<file path="src/rtl/viterbi_tbu.sv">
// Traceback unit for a K=3, 4-state Viterbi decoder.
// Keeps the last TB_DEPTH survivor decision vectors in a circular buffer and
// runs one sequential traceback per accepted symbol once the window is full.
// Optional flush/drain support: define VITERBI_TBU_FLUSH_EN.
module viterbi_tbu #(
  parameter int unsigned TB_DEPTH = 16
) (
  input  logic       clk_i,
  input  logic       rst_i,
  input  logic       valid_i,
  output logic       ready_o,
  input  logic [3:0] dec_bits_i,
  input  logic [1:0] best_state_i,
  output logic       bit_o,
  output logic       bit_valid_o,
  output logic       busy_o
`ifdef VITERBI_TBU_FLUSH_EN
  ,
  input  logic       flush_i,
  output logic       flush_done_o
`endif
);

  localparam int unsigned AW = (TB_DEPTH > 1) ? $clog2(TB_DEPTH) : 1;
  localparam int unsigned CW = $clog2(TB_DEPTH) + 1;
  localparam logic [AW-1:0] PTR_MAX    = AW'(TB_DEPTH - 1);
  localparam logic [CW-1:0] DEPTH_C    = CW'(TB_DEPTH);
  localparam logic [CW-1:0] STEPS_INIT = CW'(TB_DEPTH - 1);

  typedef enum logic [1:0] {IDLE, TRACE, OUT} state_t;

  state_t        state_q, state_d;
  logic [3:0]    tb_mem [TB_DEPTH];
  logic [AW-1:0] wr_q, wr_d, rd_q, rd_d;
  logic [CW-1:0] fill_q, fill_d, fill_inc, steps_q, steps_d;
  logic [1:0]    tst_q, tst_d;
  logic [3:0]    dec_rd;
  logic          wr_en;
  logic          bit_q, bit_valid_q, busy_q;
`ifdef VITERBI_TBU_FLUSH_EN
  logic [AW-1:0] newest_q, newest_d;
  logic [1:0]    best_q, best_d;
  logic          flushing_q, flushing_d;
  logic [CW-1:0] rem_q, rem_d, pend;
  logic          done_q, done_d;
`endif

  assign ready_o     = (state_q == IDLE);
  assign bit_o       = bit_q;
  assign bit_valid_o = bit_valid_q;
  assign busy_o      = busy_q;
  assign dec_rd      = tb_mem[rd_q];
  assign fill_inc    = (fill_q == DEPTH_C) ? fill_q : fill_q + CW'(1);
`ifdef VITERBI_TBU_FLUSH_EN
  assign flush_done_o = done_q;
  // Bits still owed on a flush: the window minus the one already emitted.
  assign pend = (fill_q == DEPTH_C) ? STEPS_INIT : fill_q;
`endif

  // Survivor buffer write port; contents are not reset.
  always_ff @(posedge clk_i) begin
    if (wr_en) tb_mem[wr_q] <= dec_bits_i;
  end

  // Next-state and datapath control.
  always_comb begin
    state_d = state_q;
    wr_d    = wr_q;
    rd_d    = rd_q;
    fill_d  = fill_q;
    steps_d = steps_q;
    tst_d   = tst_q;
    wr_en   = 1'b0;
`ifdef VITERBI_TBU_FLUSH_EN
    newest_d   = newest_q;
    best_d     = best_q;
    flushing_d = flushing_q;
    rem_d      = rem_q;
    done_d     = 1'b0;
`endif
    case (state_q)
      IDLE: begin
`ifdef VITERBI_TBU_FLUSH_EN
        if (flush_i) begin
          if (pend == '0) begin
            done_d = 1'b1;
            fill_d = '0;
            wr_d   = '0;
          end else begin
            flushing_d = 1'b1;
            rem_d      = pend;
            tst_d      = best_q;
            rd_d       = newest_q;
            steps_d    = pend - CW'(1);
            state_d    = (pend == CW'(1)) ? OUT : TRACE;
          end
        end else
`endif
        if (valid_i && !rst_i) begin
          wr_en  = 1'b1;
          wr_d   = (wr_q == PTR_MAX) ? '0 : wr_q + AW'(1);
          tst_d  = best_state_i;
          fill_d = fill_inc;
`ifdef VITERBI_TBU_FLUSH_EN
          newest_d = wr_q;
          best_d   = best_state_i;
`endif
          if (fill_inc == DEPTH_C) begin
            state_d = TRACE;
            rd_d    = wr_q;
            steps_d = STEPS_INIT;
          end
        end
      end
      TRACE: begin
        tst_d   = {tst_q[0], dec_rd[tst_q]};
        rd_d    = (rd_q == '0) ? PTR_MAX : rd_q - AW'(1);
        steps_d = steps_q - CW'(1);
        if (steps_q == CW'(1)) state_d = OUT;
      end
      OUT: begin
        state_d = IDLE;
`ifdef VITERBI_TBU_FLUSH_EN
        if (flushing_q) begin
          rem_d = rem_q - CW'(1);
          if (rem_q == CW'(1)) begin
            flushing_d = 1'b0;
            done_d     = 1'b1;
            fill_d     = '0;
            wr_d       = '0;
          end else begin
            tst_d   = best_q;
            rd_d    = newest_q;
            steps_d = rem_q - CW'(2);
            state_d = (rem_q == CW'(2)) ? OUT : TRACE;
          end
        end
`endif
      end
      default: state_d = IDLE;
    endcase
  end

  // State register and registered outputs.
  always_ff @(posedge clk_i) begin
    if (rst_i) begin
      state_q     <= IDLE;
      wr_q        <= '0;
      rd_q        <= '0;
      fill_q      <= '0;
      steps_q     <= '0;
      tst_q       <= '0;
      bit_q       <= 1'b0;
      bit_valid_q <= 1'b0;
      busy_q      <= 1'b0;
`ifdef VITERBI_TBU_FLUSH_EN
      newest_q   <= '0;
      best_q     <= '0;
      flushing_q <= 1'b0;
      rem_q      <= '0;
      done_q     <= 1'b0;
`endif
    end else begin
      state_q     <= state_d;
      wr_q        <= wr_d;
      rd_q        <= rd_d;
      fill_q      <= fill_d;
      steps_q     <= steps_d;
      tst_q       <= tst_d;
      bit_valid_q <= (state_d == OUT);
      busy_q      <= (state_d != IDLE);
      if (state_d == OUT) bit_q <= tst_d[1];
`ifdef VITERBI_TBU_FLUSH_EN
      newest_q   <= newest_d;
      best_q     <= best_d;
      flushing_q <= flushing_d;
      rem_q      <= rem_d;
      done_q     <= done_d;
`endif
    end
  end

endmodule

</file>
<file path="config.mk">
export PLATFORM = ihp-sg13g2
export DESIGN_NAME = viterbi_tbu
export DESIGN_NICKNAME = d
export VERILOG_FILES = /design/src/rtl/viterbi_tbu.sv
export SDC_FILE = /design/constraint.sdc
export NUM_CORES = 1
export LEC_CHECK = 0
export BUFFER_PORTS_ARGS = -buffer_cell sg13g2_buf_4
export CAP_MARGIN = 10
export CORE_ASPECT_RATIO = 1.5
export CORE_MARGIN = 20
export CORE_UTILIZATION = 40
export CTS_BUF_LIST = sg13g2_buf_4 sg13g2_buf_8
export CTS_CLUSTER_DIAMETER = 100
export CTS_CLUSTER_SIZE = 7
export DETAILED_ROUTE_END_ITERATION = 10
export PLACE_DENSITY = 0.63
export SETUP_SLACK_MARGIN = 0.1
export SLEW_MARGIN = 20
export SYNTH_ARGS = -nofsm -noshare
export SYNTH_HDL_FRONTEND = slang
export SYNTH_SLANG_ARGS = --single-unit
</file>
<file path="constraint.sdc">
create_clock -name clk_i -period 1.5 [get_ports clk_i]
set_clock_uncertainty 0.1 [all_clocks]
set_input_delay 0.075 -clock clk_i [delete_from_list [all_inputs] [get_ports clk_i]]
set_output_delay 0.075 -clock clk_i [all_outputs]
set_load 0.02 [all_outputs]
</file>
<file path="ihp-sg13g2_excerpts/config.mk">
# Some lines of ihp-sg13g2/config.mk
# A value set with ?= is a default, which the design's own settings replace.
export DONT_USE_CELLS += \
sg13g2_lgcp_1 \
sg13g2_sighold \
sg13g2_slgcp_1 \
sg13g2_dfrbp_2
export IO_PLACER_V ?= Metal2
export IO_PLACER_H ?= Metal3
export MIN_ROUTING_LAYER    ?= Metal2
export MAX_ROUTING_LAYER    ?= Metal5
</file>
<file path="ihp-sg13g2_excerpts/tech.lef">
# Some lines of ihp-sg13g2/lef/sg13g2_tech.lef
LAYER Metal1
  TYPE ROUTING ;
  DIRECTION HORIZONTAL ;
  PITCH 0.42 ;
  WIDTH 0.16 ;
END Metal1
LAYER Metal2
  TYPE ROUTING ;
  DIRECTION VERTICAL ;
  PITCH 0.48 ;
  WIDTH 0.20 ;
END Metal2
LAYER Metal3
  TYPE ROUTING ;
  DIRECTION HORIZONTAL ;
  PITCH 0.42 ;
  WIDTH 0.20 ;
END Metal3
LAYER Metal4
  TYPE ROUTING ;
  DIRECTION VERTICAL ;
  PITCH 0.48 ;
  WIDTH 0.20 ;
END Metal4
LAYER Metal5
  TYPE ROUTING ;
  DIRECTION HORIZONTAL ;
  PITCH 0.42 ;
  WIDTH 0.20 ;
END Metal5
# Some lines of ihp-sg13g2/lef/sg13g2_stdcell.lef
SITE CoreSite
  CLASS CORE ;
  SIZE 0.48 BY 3.78 ;
END CoreSite
</file>
<file path="ihp-sg13g2_excerpts/setRC.tcl">
# Some lines of ihp-sg13g2/setRC.tcl
# Resistance in kohm and capacitance in pF, per um of wire. Final timing uses extracted values instead.
set_layer_rc -layer Metal2 -resistance 2.53519E-03 -capacitance 1.69121E-04
set_layer_rc -layer Metal3 -resistance 1.54329E-03 -capacitance 1.82832E-04
set_layer_rc -layer Metal4 -resistance 6.31424E-04 -capacitance 1.66454E-04
set_layer_rc -layer Metal5 -resistance 6.84051E-04 -capacitance 8.57431E-05
set_wire_rc -signal -resistance 2.07259E-03 -capacitance 1.73072E-04
set_wire_rc -clock -resistance 2.48603E-03 -capacitance 1.44812E-04
</file>
<file path="ihp-sg13g2_excerpts/cells.lib">
/* Excerpt of the cell library that the flow read, with its values unchanged. It holds, for a
   selection of cell families, the type with the most instances after synthesis of run 1. It also
   covers part of the worst setup path after synthesis of run 1. Delay tables are given for some
   arcs of that path. The other tables are samples, cut to their first index points. Other cells,
   attributes and tables are omitted. */
/* ihp-sg13g2/lib/sg13g2_stdcell_typ_1p20V_25C.lib */
library (sg13g2_stdcell_typ_1p20V_25C) {
  delay_model : table_lookup;
  capacitive_load_unit (1,pf);
  leakage_power_unit : "1pW";
  time_unit : "1ns";
  voltage_unit : "1V";
  nom_temperature : 25;
  nom_voltage : 1.2;
  operating_conditions (sg13g2_stdcell_typ_1p20V_25C) {
    process : 1;
    temperature : 25;
    voltage : 1.2;
  }
  power_lut_template (POWER_7x7ds1) {
    variable_1 : input_transition_time;
    variable_2 : total_output_net_capacitance;
  }
  lu_table_template (TIMING_DELAY_7x7ds1) {
    variable_1 : input_net_transition;
    variable_2 : total_output_net_capacitance;
  }
  power_lut_template (passive_POWER_7x1ds1) {
    variable_1 : input_transition_time;
  }
  cell (sg13g2_a21oi_1) {
    area : 9.072;
    cell_leakage_power : 114.477;
    pin (Y) {
      direction : "output";
      function : "!((A1*A2)+B1)";
      max_capacitance : 0.3;
    }
    pin (A1) {
      direction : "input";
      capacitance : 0.00301392;
      rise_capacitance : 0.00298592;
      fall_capacitance : 0.00304192;
    }
    pin (A2) {
      direction : "input";
      capacitance : 0.00304949;
      rise_capacitance : 0.00309582;
      fall_capacitance : 0.00300316;
    }
    pin (B1) {
      direction : "input";
      capacitance : 0.00287829;
      rise_capacitance : 0.0029488;
      fall_capacitance : 0.00280779;
    }
  }
  cell (sg13g2_buf_1) {
    area : 7.2576;
    cell_leakage_power : 110.317;
    pin (X) {
      direction : "output";
      function : "A";
      max_capacitance : 0.3;
    }
    pin (A) {
      direction : "input";
      capacitance : 0.00226339;
      rise_capacitance : 0.00229273;
      fall_capacitance : 0.00223405;
    }
  }
  cell (sg13g2_buf_2) {
    area : 9.072;
    pin (X) {
      direction : "output";
      function : "A";
      max_capacitance : 0.6;
      timing () {
        related_pin : "A";
        timing_sense : positive_unate;
        timing_type : combinational;
        cell_fall (TIMING_DELAY_7x7ds1) {
          index_1 ("0.0186, 0.0966, 0.174, 0.3294, 0.6408, 1.263, 2.5074");
          index_2 ("0.001, 0.0468, 0.078, 0.1296, 0.216, 0.36, 0.6");
          values ( \
            "0.0610477, 0.122568, 0.157706, 0.215185, 0.311077, 0.470558, 0.736255", \
            "0.0973287, 0.160149, 0.195372, 0.252816, 0.348678, 0.508213, 0.773823", \
            "0.121182, 0.185907, 0.221283, 0.278717, 0.374545, 0.533945, 0.799671", \
            "0.154834, 0.224317, 0.259635, 0.317004, 0.4127, 0.572011, 0.837483", \
            "0.200369, 0.278554, 0.314848, 0.371552, 0.466412, 0.625818, 0.890958", \
            "0.25536, 0.348347, 0.386094, 0.442896, 0.537948, 0.696205, 0.961124", \
            "0.323575, 0.436744, 0.478766, 0.539276, 0.635419, 0.794093, 1.05872" \
          );
        }
      }
    }
    pin (A) {
      direction : "input";
      capacitance : 0.00261926;
      rise_capacitance : 0.002663;
      fall_capacitance : 0.00257552;
    }
  }
  cell (sg13g2_dfrbpq_1) {
    area : 48.9888;
    cell_leakage_power : 510.516;
    pin (Q) {
      direction : "output";
      function : "IQ";
      max_capacitance : 0.3;
    }
    pin (CLK) {
      direction : "input";
      capacitance : 0.00276968;
      rise_capacitance : 0.00296935;
      fall_capacitance : 0.00253673;
      internal_power () {
        rise_power (passive_POWER_7x1ds1) {
          index_1 ("0.0186, 0.0966");
          values ( \
            "0.0110468, 0.0106605" \
          );
        }
      }
    }
    pin (D) {
      direction : "input";
      capacitance : 0.00141962;
      rise_capacitance : 0.00140953;
      fall_capacitance : 0.00142972;
    }
    pin (RESET_B) {
      direction : "input";
      capacitance : 0.00508666;
      rise_capacitance : 0.00509659;
      fall_capacitance : 0.00507838;
    }
    ff (IQ,IQN) {
      clear : "RESET_B'";
      clocked_on : "CLK";
      next_state : "D";
    }
  }
  cell (sg13g2_mux2_1) {
    area : 18.144;
    cell_leakage_power : 246.339;
    pin (X) {
      direction : "output";
      function : "(!S*A0)+(S*A1)";
      max_capacitance : 0.3;
      internal_power () {
        related_pin : "S";
        rise_power (POWER_7x7ds1) {
          index_1 ("0.0186, 0.0966");
          index_2 ("0.001, 0.0234, 0.039");
          values ( \
            "0.00907677, 0.00945737, 0.00948487", \
            "0.00898543, 0.00934673, 0.00940513" \
          );
        }
      }
    }
    pin (A0) {
      direction : "input";
      capacitance : 0.00278055;
      rise_capacitance : 0.00282301;
      fall_capacitance : 0.00273808;
    }
    pin (A1) {
      direction : "input";
      capacitance : 0.00288461;
      rise_capacitance : 0.0029269;
      fall_capacitance : 0.00284232;
    }
    pin (S) {
      direction : "input";
      capacitance : 0.00505031;
      rise_capacitance : 0.00509659;
      fall_capacitance : 0.00500403;
    }
  }
  cell (sg13g2_nor2_1) {
    area : 7.2576;
    cell_leakage_power : 82.9235;
    pin (Y) {
      direction : "output";
      function : "!(A+B)";
      max_capacitance : 0.3;
    }
    pin (A) {
      direction : "input";
      capacitance : 0.00304068;
      rise_capacitance : 0.00301218;
      fall_capacitance : 0.00306918;
    }
    pin (B) {
      direction : "input";
      capacitance : 0.00291906;
      rise_capacitance : 0.00299277;
      fall_capacitance : 0.00284534;
    }
  }
  cell (sg13g2_nor2_2) {
    area : 10.8864;
    pin (Y) {
      direction : "output";
      function : "!(A+B)";
      max_capacitance : 0.3;
      timing () {
        related_pin : "B";
        timing_sense : negative_unate;
        timing_type : combinational;
        cell_rise (TIMING_DELAY_7x7ds1) {
          index_1 ("0.0186, 0.0966, 0.174, 0.3294, 0.6408, 1.263, 2.5074");
          index_2 ("0.001, 0.0234, 0.039, 0.0648, 0.108, 0.18, 0.3");
          values ( \
            "0.0310609, 0.0993172, 0.144975, 0.219761, 0.344584, 0.552478, 0.899323", \
            "0.0515849, 0.133242, 0.179925, 0.255235, 0.380412, 0.588677, 0.935714", \
            "0.062146, 0.161613, 0.212425, 0.289809, 0.415365, 0.623506, 0.970105", \
            "0.0767924, 0.204997, 0.266687, 0.354271, 0.486423, 0.696637, 1.04305", \
            "0.0960221, 0.26652, 0.346924, 0.456857, 0.612191, 0.839146, 1.19266", \
            "0.121341, 0.34647, 0.454533, 0.599503, 0.797765, 1.07213, 1.46405", \
            "0.153764, 0.45101, 0.594452, 0.790402, 1.05603, 1.41106, 1.90204" \
          );
        }
      }
    }
    pin (A) {
      direction : "input";
      capacitance : 0.00580332;
      rise_capacitance : 0.0057576;
      fall_capacitance : 0.00584904;
    }
    pin (B) {
      direction : "input";
      capacitance : 0.00560432;
      rise_capacitance : 0.00575112;
      fall_capacitance : 0.00545751;
    }
  }
}
</file>
# The excerpt's cells in the synthesized netlist of run 1
# synth_cell_usage
cell_type	n	total_area_um2
dfrbpq_1	92	4507.0
mux2_1	69	1251.9
nor2_1	24	174.2
buf_1	16	116.1
a21oi_1	15	136.1
nor2_2	8	87.1
buf_2	4	36.3
other types (30)	124	1837.9
all cells	352	8146.6

# Worst setup path after synthesis of run 1, arc by arc
# Ideal clock, no wire load.
# synth_path_start
path_kind	reg-to-reg
launch_clk_at_ns	0.0000
# synth_arcs
cell_type	arc	edges	input_transition_ns	load_cap_pF	cell_delay_ns
dfrbpq_1	CLK -> Q	rise -> fall	0.0000	0.0393	0.2354
nor2_2	B -> Y	fall -> rise	0.1260	0.0285	0.1599
nand2_2	B -> Y	rise -> fall	0.1456	0.0226	0.1245
nor2_2	B -> Y	fall -> rise	0.0898	0.0088	0.0778
nand3_1	C -> Y	rise -> fall	0.0657	0.0026	0.0825
buf_2	A -> X	fall -> fall	0.0625	0.0227	0.1109
nor2_2	A -> Y	fall -> rise	0.0481	0.0204	0.1084
mux2_1	S -> X	rise -> fall	0.1079	0.0014	0.1764
# synth_capture
t_arrival_ns	1.0758
t_required_ns	1.2777
slack_ns	0.2019

==> metrics, run 1 <==
status complete, but fails checks; violated checks fanout limit; power share of the combinational group 6.3%; Seq/Total Area, Yosys a little under three fifths; relative slew slack approximately 87%; gpl congestion 0.462; TNS Setup 0 ns; PD cells 569 nW/um2; Clock Latency Late Sink around 0.23 ns; die width 157 um; final hold violation count 0; routed len/inst 27.8 um; sequential share of power about two thirds; endpoints failing setup 0; ys flop type dfrbpq_1; initial core utilization between 40% and 50%; placed cell area between 8000 and 9000 um2; crit share post-route 88.5%; post-synthesis simple-gate area fraction between 10% and 20%; top cells by area, synth dfrbpq_1 (55%), mux2_1 (15%), mux4_1 (8.0%); routed via count between 2000 and 3000; post-synthesis mux area share 23.3%; share of cells above drive strength 1 between 10% and 20%; area share of xor/xnor cells in the synthesized design 1.25%; min Tclk post-route about 1.3 ns; dpl cells 456; CP Data Required Time around 1.5 ns; Seq cells post-synth just over 90; Max Fclk 0.753 GHz; slowest CP cell dfrbpq_1; TritonCTS clock tree done; commonest non-fill, non-tap cell in the layout tiehi; H-tree lvl count 4; cell internal pwr around 4.6 mW; critical-path cell list buf_1 -> nor3_2 -> o21ai_1 -> and2_2 -> a21o_1 -> a221oi_1; HP Class input pin to flip-flop; first-pass GRT wire length just over 20 mm; hpwl dp 10.5 mm; DRT iter0 DRCs 120; LEAKAGE roughly 700 nW; # DRC 0; Area Overhead vs Synth 16.0%; Synth cell types 37; area share of the largest cell type after synthesis 55.3%; initial antenna violation count 0; Synth area leader dfrbpq_1; Worst EP arrival around 1.3 ns; antenna viol nets, final 0; most frequent cells in the layout tiehi (92), dfrbpq_1 (90), mux2_1 (69); clock power share 26.8%; Root Buffer buf_8; Net Sw Frac 15.0%; # port buffers 12; Worst-path clk slew roughly 0.030 ns; row count between 40 and 50; worst-margin pin slew 0.322 ns; pins over their fanout limit 1; complex-gate fraction of the synthesized area approximately 4.2%; WS Path Type flip-flop to flip-flop; YS warnings 1; design area around 9400 um2; Worst Path Buf+Inv 1; NetSw 0.806 mW; Crit Path Max Fanout 8; largest family of logic cells by synthesized area multiplexers; CP Capture Type flip-flop; drt via density 5.80; Startpoint Class flip-flop; Post-Synthesis Cells 352; vias in the first global route a little over 3000; gr usage total approximately 5.8%; n_diodes 0; Final Max Tran Viols 0; drt first pass iters 4; number of fill cells 1111; RSZ-0062 raised after global routing true; Synth Cell Area just over 8000 um2; Finished Layout Cells around 490; CTS Buffer Depth 2; largest net degree at the start of global routing 17; I/O Pins 13; cts bufs inserted 17; VDD IR-drop max around 8000 uV; Crit path max-delay family compound AO/OA/AOI/OAI gates; syn avg cell area around 23 um2; total grt overflow 0; Well Taps 0; maxcap violations 0; Routed Wire Length approximately 13 mm; clock sink count 92; crit-path max cell delay ~0.18 ns; Core ar. about 20000 um2; Die Span Y approximately 210 um; die area approximately 34000 um2; Layout Nets between 400 and 500
==> synth_stat cells, types with 6 or more instances <==
cell type	number
nor2_2	8
nand2_1	7
o21ai_1	11
a21oi_1	15
buf_1	16
and2_1	6
nor3_1	9
nor2_1	24
dfrbpq_1	92
mux2_1	69
mux4_1	17
inv_1	12
nand2_2	7
==> per-layer routing <==
metal,vias up,wire [um],part of all wire (%),global-route usage [%]
Metal1,1505,-,-,-
Metal2,1281,8460,63,16.6
Metal3,25,4920,36,7.60
Metal4,0,126,0.93,0.0821
Metal5,-,0,0,0
==> timing repair <==
action | 4_1_cts | 5_1_grt
setup buffers | 0 | 6
setup endpoints to repair | 1 | 36
pin swaps | 0 | 5
hold buffers | 2 | 0
endpoints found under the hold margin | 9 | 0
resized for setup | 2 | 4
==> flip-flops by register name (all words and copies together), names as in the netlist, named ones only <==
signal / cells
bit_o: 1
rd_q: 4
fill_q: 5
tst_q: 2
wr_q: 4
steps_q: 5
busy_o: 1
tb_mem: 64
state_q: 2
==> power by group through the flow <==
| stage | Clock [mW] | Combinational (mW) | Sequential, mW |
|---|---|---|---|
| global placement | 0 | 0.328 | 3.63 |
| finish | 1.44 | 0.340 | 3.59 |
| global route | 1.56 | 0.373 | 3.61 |
| floorplan | 0 | 0.277 | 3.60 |
| detailed placement | 0 | 0.331 | 3.63 |
| CTS | 1.48 | 0.338 | 3.59 |
==> final timing paths <==
path	start	slack (ns)	cells after the start	to
min	valid_i	0.08	4	wr_q[2]
max	state_q[1]	0.17	6	steps_q[1]
max reg2reg	state_q[1]	0.17	6	steps_q[1]
min reg2reg	tb_mem[3][3]	0.22	1	tb_mem[3][3]
==> layout make-up <==
| type | count | area [um2] | area share (%) |
|---|---|---|---|
| Tie cell | 92 | 668 | 7.07 |
| Sequential cell | 92 | 4510 | 47.7 |
| Clock buffer | 17 | 401 | 4.24 |
| Inverter | 12 | 65.3 | 0.691 |
| Clock inverter | 4 | 21.8 | 0.230 |
| Multi-Input combinational cell | 220 | 3250 | 34.4 |
| Timing Repair Buffer | 48 | 533 | 5.65 |
==> worst reg2reg max path, delay by kind of cell (launching register included) <==
family	cells	stage delay (ns)
compound gates	3	0.43
simple gates	2	0.35
flops	1	0.18
buf+inv	1	0.12
==> per-stage QoR <==
step	utilization [%]	hold WS (ns)	power, mW	worst slack [ns]
floorplan	-	0.0994	3.87	0.202
global placement	45.0	0.142	3.95	0.0781
detailed placement	45.0	0.144	3.96	0.0646
CTS	47.3	0.0281	5.41	0.109
global route	47.8	0.0598	5.53	0.0868
finish	47.8	0.0755	5.37	0.172
==> cell families (layout without fill, tap and decap cells) <==
kind of cell              after synthesis  after routing
xor gates and xnor gates                7              7
buffers and inverters                  39             81
DFF                                    92             92
muxes                                  86             86
AOI/OAI and AO/OA                      34             34
and+or+nand+nor                        93             93
other                                   1             92
No activity file was read; power rests on OpenSTA's default activity.
==> inputs of run 2 (changes only) <==
- CORE_UTILIZATION: 40 -> 39
- PLACE_DENSITY: 0.63 -> 0.62
==> metrics, run 2 (synthesized netlist as in run 1, its figures left out) <==
Largest Register tb_mem; Clock Latency Late Sink 0.23 ns (about the same); Worst Hold Path Cells 4 (unchanged); Largest regs tb_mem: 64 flops, fill_q: 5 flops, steps_q: 5 flops; row count 46 (+2.2%); # DRC 0 (unchanged); number of fill cells 1158 (+4.2%); Hold Startpoint valid_i; top sig layer Metal4; TritonCTS clock tree done; WS Path Type flip-flop to flip-flop; TNS Setup 0 ns (unchanged); cts bufs inserted 17 (unchanged); gr usage total 5.54% (-0.27 points); Max Fclk 0.741 GHz (-1.6%); reg2reg start state_q[0]; Startpoint Class flip-flop; Worst-path clk slew 0.03 ns (about the same); LEAKAGE 736 nW (+5.7%); final hold violation count 0 (unchanged); vias in the first global route 2988 (-1.5%); crit share post-route 90.0% (+1.5 points); Root Buffer buf_8; initial core utilization 39.8% (-1.4 points); antenna viol nets, final 0 (unchanged); die width 158 um (+0.95%); wl on Metal2 7.86 mm (-7.1%); Well Taps 0 (unchanged); H-tree lvl count 4 (unchanged); DRT iter0 DRCs 99 (-18%); largest net degree at the start of global routing 17 (unchanged); RSZ-0062 raised after global routing true; CTS Buffer Depth 2 (unchanged); CP Capture Type flip-flop; commonest non-fill, non-tap cell in the layout tiehi; n_diodes 0 (unchanged); die area 34300 um2 (+2.0%); CP Data Required Time 1.51 ns (+0.02 ns); I/O Pins 13 (unchanged); worst hold endpoint wr_q[2]; min Tclk post-route 1.35 ns (+0.0220 ns); VDD IR-drop max 6890 uV (-15%); Core ar. 20400 um2 (+3.5%); drt first pass iters 4 (unchanged); most frequent cells in the layout tiehi (92), dfrbpq_1 (91), mux2_1 (69); first-pass GRT wire length 20.6 mm (-1.1%); gpl congestion 0.462 (unchanged); register area 4510 um2 (about the same); fin worst setup slack 0.150 ns (-0.0220 ns); Die Span Y 217 um (+1.0%); share of cells above drive strength 1 13.1% (-0.49 points); # port buffers 12 (unchanged); endpoints failing setup 0 (unchanged); total grt overflow 0 (unchanged); Layout Nets 495 (+0.61%); hpwl dp 10.1 mm (-4.2%); Worst EP arrival 1.36 ns (+0.04 ns); worst-margin pin slew 0.296 ns (-0.0262 ns); clock sink count 92 (unchanged); routed len/inst 27.1 um (-2.8%); violated checks fanout limit; drt via density 5.89 (+1.6%); HP Class input pin to flip-flop; status complete, but fails checks; internal reg-to-reg setup slack 0.15 ns (-0.02 ns); Metal3 Wirelength 4.97 mm (+1.1%); cell depth of the worst flop-to-flop path 7 (+1); Metal4 routed WL 372 um (+200%); Area Overhead vs Synth 16.7%; relative slew slack 88.2% (+1.0 points); r2r endpoint tb_mem[6][2]; Place WS 0.0546 ns (-0.00996 ns); initial antenna violation count 0 (unchanged); area of the multi-input gates 3260 um2 (+0.33%); maxcap violations 0 (unchanged); routed via count 2874 (+2.2%); Routed Wire Length 13.2 mm (-2.2%); pins over their fanout limit 1 (unchanged); Final Max Tran Viols 0 (unchanged); max FFs per register 64 (unchanged); Crit Path Max Fanout 5 (-3); PD cells 568 nW/um2 (-0.14%)
==> run 2: cell types whose count changed in the layout (fill, tap and decap cells not counted) <==
| cell | before | now |
|---|---|---|
| nor4_1 | 1 | 0 |
| buf_1 | 22 | 25 |
| dlygate4sd3_1 | 2 | 4 |
| dfrbpq_2 | 2 | 1 |
| buf_4 | 12 | 14 |
| nor4_2 | 2 | 3 |
| dfrbpq_1 | 90 | 91 |
| buf_2 | 8 | 4 |
==> run 2: timing repair <==
item | CTS | global route
hold buffers | 4 | 0
gates resized for setup | 1 | 4
pin swaps | 0 | 6
endpoints found under the hold margin | 14 | 0
setup endpoints to repair | 2 | 43
setup buffers | 2 | 5
==> run 2: metrics by stage <==
| stage | power [mW] | instance area [um2] | hold WS (ns) | utilization [%] | std cells |
|---|---|---|---|---|---|
| 5_1_grt | 5.56 | 9500 | 0.0472 | 46.5 | 488 |
| 4_1_cts | 5.42 | 9390 | 0.0245 | 45.9 | 483 |
| 2_1_floorplan | 3.87 | 8810 | 0.0994 | - | 443 |
| 3_5_place_dp | 3.97 | 8890 | 0.147 | 43.5 | 456 |
| 6_report | 5.40 | 9500 | 0.0625 | 46.5 | 488 |
| 3_3_place_gp | 3.96 | 8890 | 0.146 | 43.5 | 456 |
==> run 2: worst max-delay path: stages, from the launching register on <==
cell and delay, ns:
dfrbpq_1 0.20, nor2_2 0.11, nand2_2 0.12, nor2_2 0.09
nand3_1 0.09, buf_1 0.14, nor2_2 0.17, mux2_1 0.20
==> run 2: cell type report <==
cell class	instances	share of cell area (%)
clock buffers	17	4.22
clock inverters	4	0.229
inverters	12	0.687
multi-input cells	220	34.3
flip-flops and latches	92	47.4
tie cells	92	7.03
repair buffers	51	6.11
==> run 2: power by group <==
group          total, mW  switching, mW  internal [mW]
Combinational      0.347          0.146          0.201
Sequential          3.60         0.0680           3.53
Clock               1.45          0.615          0.833
Total               5.40          0.829           4.57
==> run 2: routing by layer <==
metal | vias up | global-route usage [%]
Metal5 | - | 0
Metal1 | 1518 | -
Metal3 | 51 | 7.65
Metal4 | 0 | 0
Metal2 | 1305 | 15.2
==> run 2: worst max path at each step <==
stage               startpoint            to  slack [ns]  cells past startpoint
finish              state_q[0]  tb_mem[6][2]        0.15                      7
global route         fill_q[2]    steps_q[1]        0.08                      7
CTS                 state_q[1]    steps_q[1]        0.10                      6
detailed placement   flip-flop      tst_q[0]        0.05                      6
global placement     flip-flop      tst_q[0]        0.06                      6
floorplan           state_q[1]  tb_mem[5][0]        0.20                      7
==> inputs of run 3 (changes only) <==
- PLACE_DENSITY: 0.62 -> not set
- clock period: 1.5 -> 1.1 ns (I/O delays scaled with it)
==> metrics, run 3 (synthesized netlist as in run 1, its figures left out) <==
# DRC 0 (unchanged); status complete, but fails checks; first-pass GRT wire length 22.4 mm (+9.1%); routed via count 3095 (+7.7%); drt via density 5.53 (-6.2%); critical-path cell list nor2_2 -> buf_1 -> buf_1 -> buf_1 -> and2_2 -> and3_1 -> nand3_1 -> xnor2_1 -> nor2_1; final hold violation count 0 (unchanged); # port buffers 12 (unchanged); Core ar. 20400 um2 (unchanged); max FFs per register 64 (unchanged); Finished Layout Cells 560 (+15%); row count 46 (unchanged); relative slew slack 88.6% (+0.34 points); Place WS -0.150 ns (-0.204 ns); Worst EP arrival 1.21 ns (-0.15 ns); Max Fclk 0.833 GHz (+12%); maxcap violations 0 (unchanged); Root Buffer buf_8; CTS Buffer Depth 2 (unchanged); endpoints failing setup 90 (+90); r2r endpoint fill_q[4]; die width 158 um (unchanged); Worst-path clk slew 0.03 ns (about the same); Largest Register tb_mem; crit share post-route 109% (+19 points); cell depth of the worst flop-to-flop path 9 (+2); die area 34300 um2 (unchanged); most frequent cells in the layout tiehi (92), dfrbpq_1 (85), mux2_1 (69); n_diodes 0 (unchanged); vias in the first global route 3306 (+11%); initial antenna violation count 0 (unchanged); total grt overflow 0 (unchanged); Routed Wire Length 14.3 mm (+8.2%); hpwl dp 10.8 mm (+7.5%); clock sink count 92 (unchanged); Metal2 Resource Use GR 16.4% (+1.2 points); Area Overhead vs Synth 26.9%; LEAKAGE 696 nW (-5.5%); slowest CP cell dfrbpq_2; Clock Latency Late Sink 0.24 ns (about the same); DRT iter0 DRCs 115 (+16%); antenna viol nets, final 0 (unchanged); min Tclk post-route 1.20 ns (-0.149 ns); share of cells above drive strength 1 21.3% (+8.1 points); Crit Path Max Fanout 3 (-2); HP Class input pin to flip-flop; routed len/inst 25.5 um (-5.7%); internal reg-to-reg setup slack -0.10 ns (-0.25 ns); Startpoint Class flip-flop; H-tree lvl count 4 (unchanged); overall power 7.47 mW (+38%); CP Data Required Time 1.11 ns (-0.40 ns); I/O Pins 13 (unchanged); pins over their fanout limit 1 (unchanged); GR Util Metal3 8.19% (+0.54 points); violated checks fanout limit, setup timing; dpl cells 501 (+9.9%); fin worst setup slack -0.101 ns (-0.251 ns); Worst Hold Path Cells 3 (-1); CP Capture Type flip-flop; commonest non-fill, non-tap cell in the layout tiehi; Die Span Y 217 um (unchanged); VDD IR-drop max 18000 uV (+160%); WHS 0.0140 ns (-0.0485 ns); worst hold endpoint wr_q[0]; largest net degree at the start of global routing 17 (unchanged); Well Taps 0 (unchanged); PD cells 722 nW/um2 (+27%); RSZ-0062 raised after global routing true; initial core utilization 39.8% (unchanged); GR Util Metal4 0% (unchanged); Final Max Tran Viols 0 (unchanged); Largest regs tb_mem: 64 flops, fill_q: 5 flops, steps_q: 5 flops; Hold Startpoint rst_i; TritonCTS clock tree done; critical path's most frequent cell buf_1; GR peak layer Metal2; gpl congestion 0.489 (+5.7%); reg2reg start state_q[1]; cts bufs inserted 17 (unchanged); drt first pass iters 4 (unchanged); WS Path Type flip-flop to flip-flop; worst-margin pin slew 0.287 ns (-0.00849 ns); Layout Nets 557 (+13%); gr usage total 5.96% (+0.42 points); crit-path max cell delay 0.19 ns (about the same)
-- run 3: cell count changes in the layout (fill, tap and decap cells not counted), sizes merged --
cell	before	now
buf	64	127
dlygate4sd3	4	3
inv	16	26
-- run 3: cell type report --
type	instances	area, um2
tie cells	92	668
inverters	12	65.3
flip-flops and latches	92	4520
clock buffers	17	401
fillers	1115	10100
repair buffers	113	1270
clock inverters	14	76.2
multi-input cells	220	3340
-- run 3: per-stage QoR --
step	setup TNS [ns]	util [%]	area, um2
final	-4.93	50.6	10300
after global routing	-12.44	50.6	10300
after CTS	-5.86	49.6	10200
after detailed placement	-6.39	45.7	9340
after global placement	-5.32	45.7	9340
after floorplan	-7.90	-	8880
-- run 3: critical path, delay by kind of cell (launching register included) --
kind                      cells  cell delay, ns
and+or+nand+nor               5            0.49
buffers and inverters         3            0.20
DFF                           1            0.19
xor gates and xnor gates      1            0.11
-- run 3: where the power goes --
group          total (mW)  internal (mW)  switching, mW
Clock                2.05           1.16          0.884
Combinational       0.503          0.298          0.205
Sequential           4.91           4.82         0.0962
Total                7.47           6.28           1.19
-- run 3: timing repair --
item                                   CTS  global route
setup buffers                           18             7
endpoints found under the hold margin   10             0
pin swaps                               21            15
hold buffers                             3             0
resized for setup                       28            21
setup endpoints to repair               89            93
-- run 3: worst max path at each step --
stage,startpoint,end,slack (ns),cells past startpoint
2_1_floorplan,state_q[1],tb_mem[7][0],-0.14,7
3_5_place_dp,flip-flop,tst_q[0],-0.15,7
6_report,state_q[1],fill_q[4],-0.10,9
5_1_grt,state_q[1],tb_mem[5][0],-0.20,7
3_3_place_gp,flip-flop,tst_q[0],-0.12,6
4_1_cts,state_q[1],tb_mem[5][2],-0.12,7
-- run 3: metal layers --
metal	wire, um	part of all wire, %
Metal5	0	0
Metal2	8680	61
Metal3	5310	37
Metal4	300	2.1
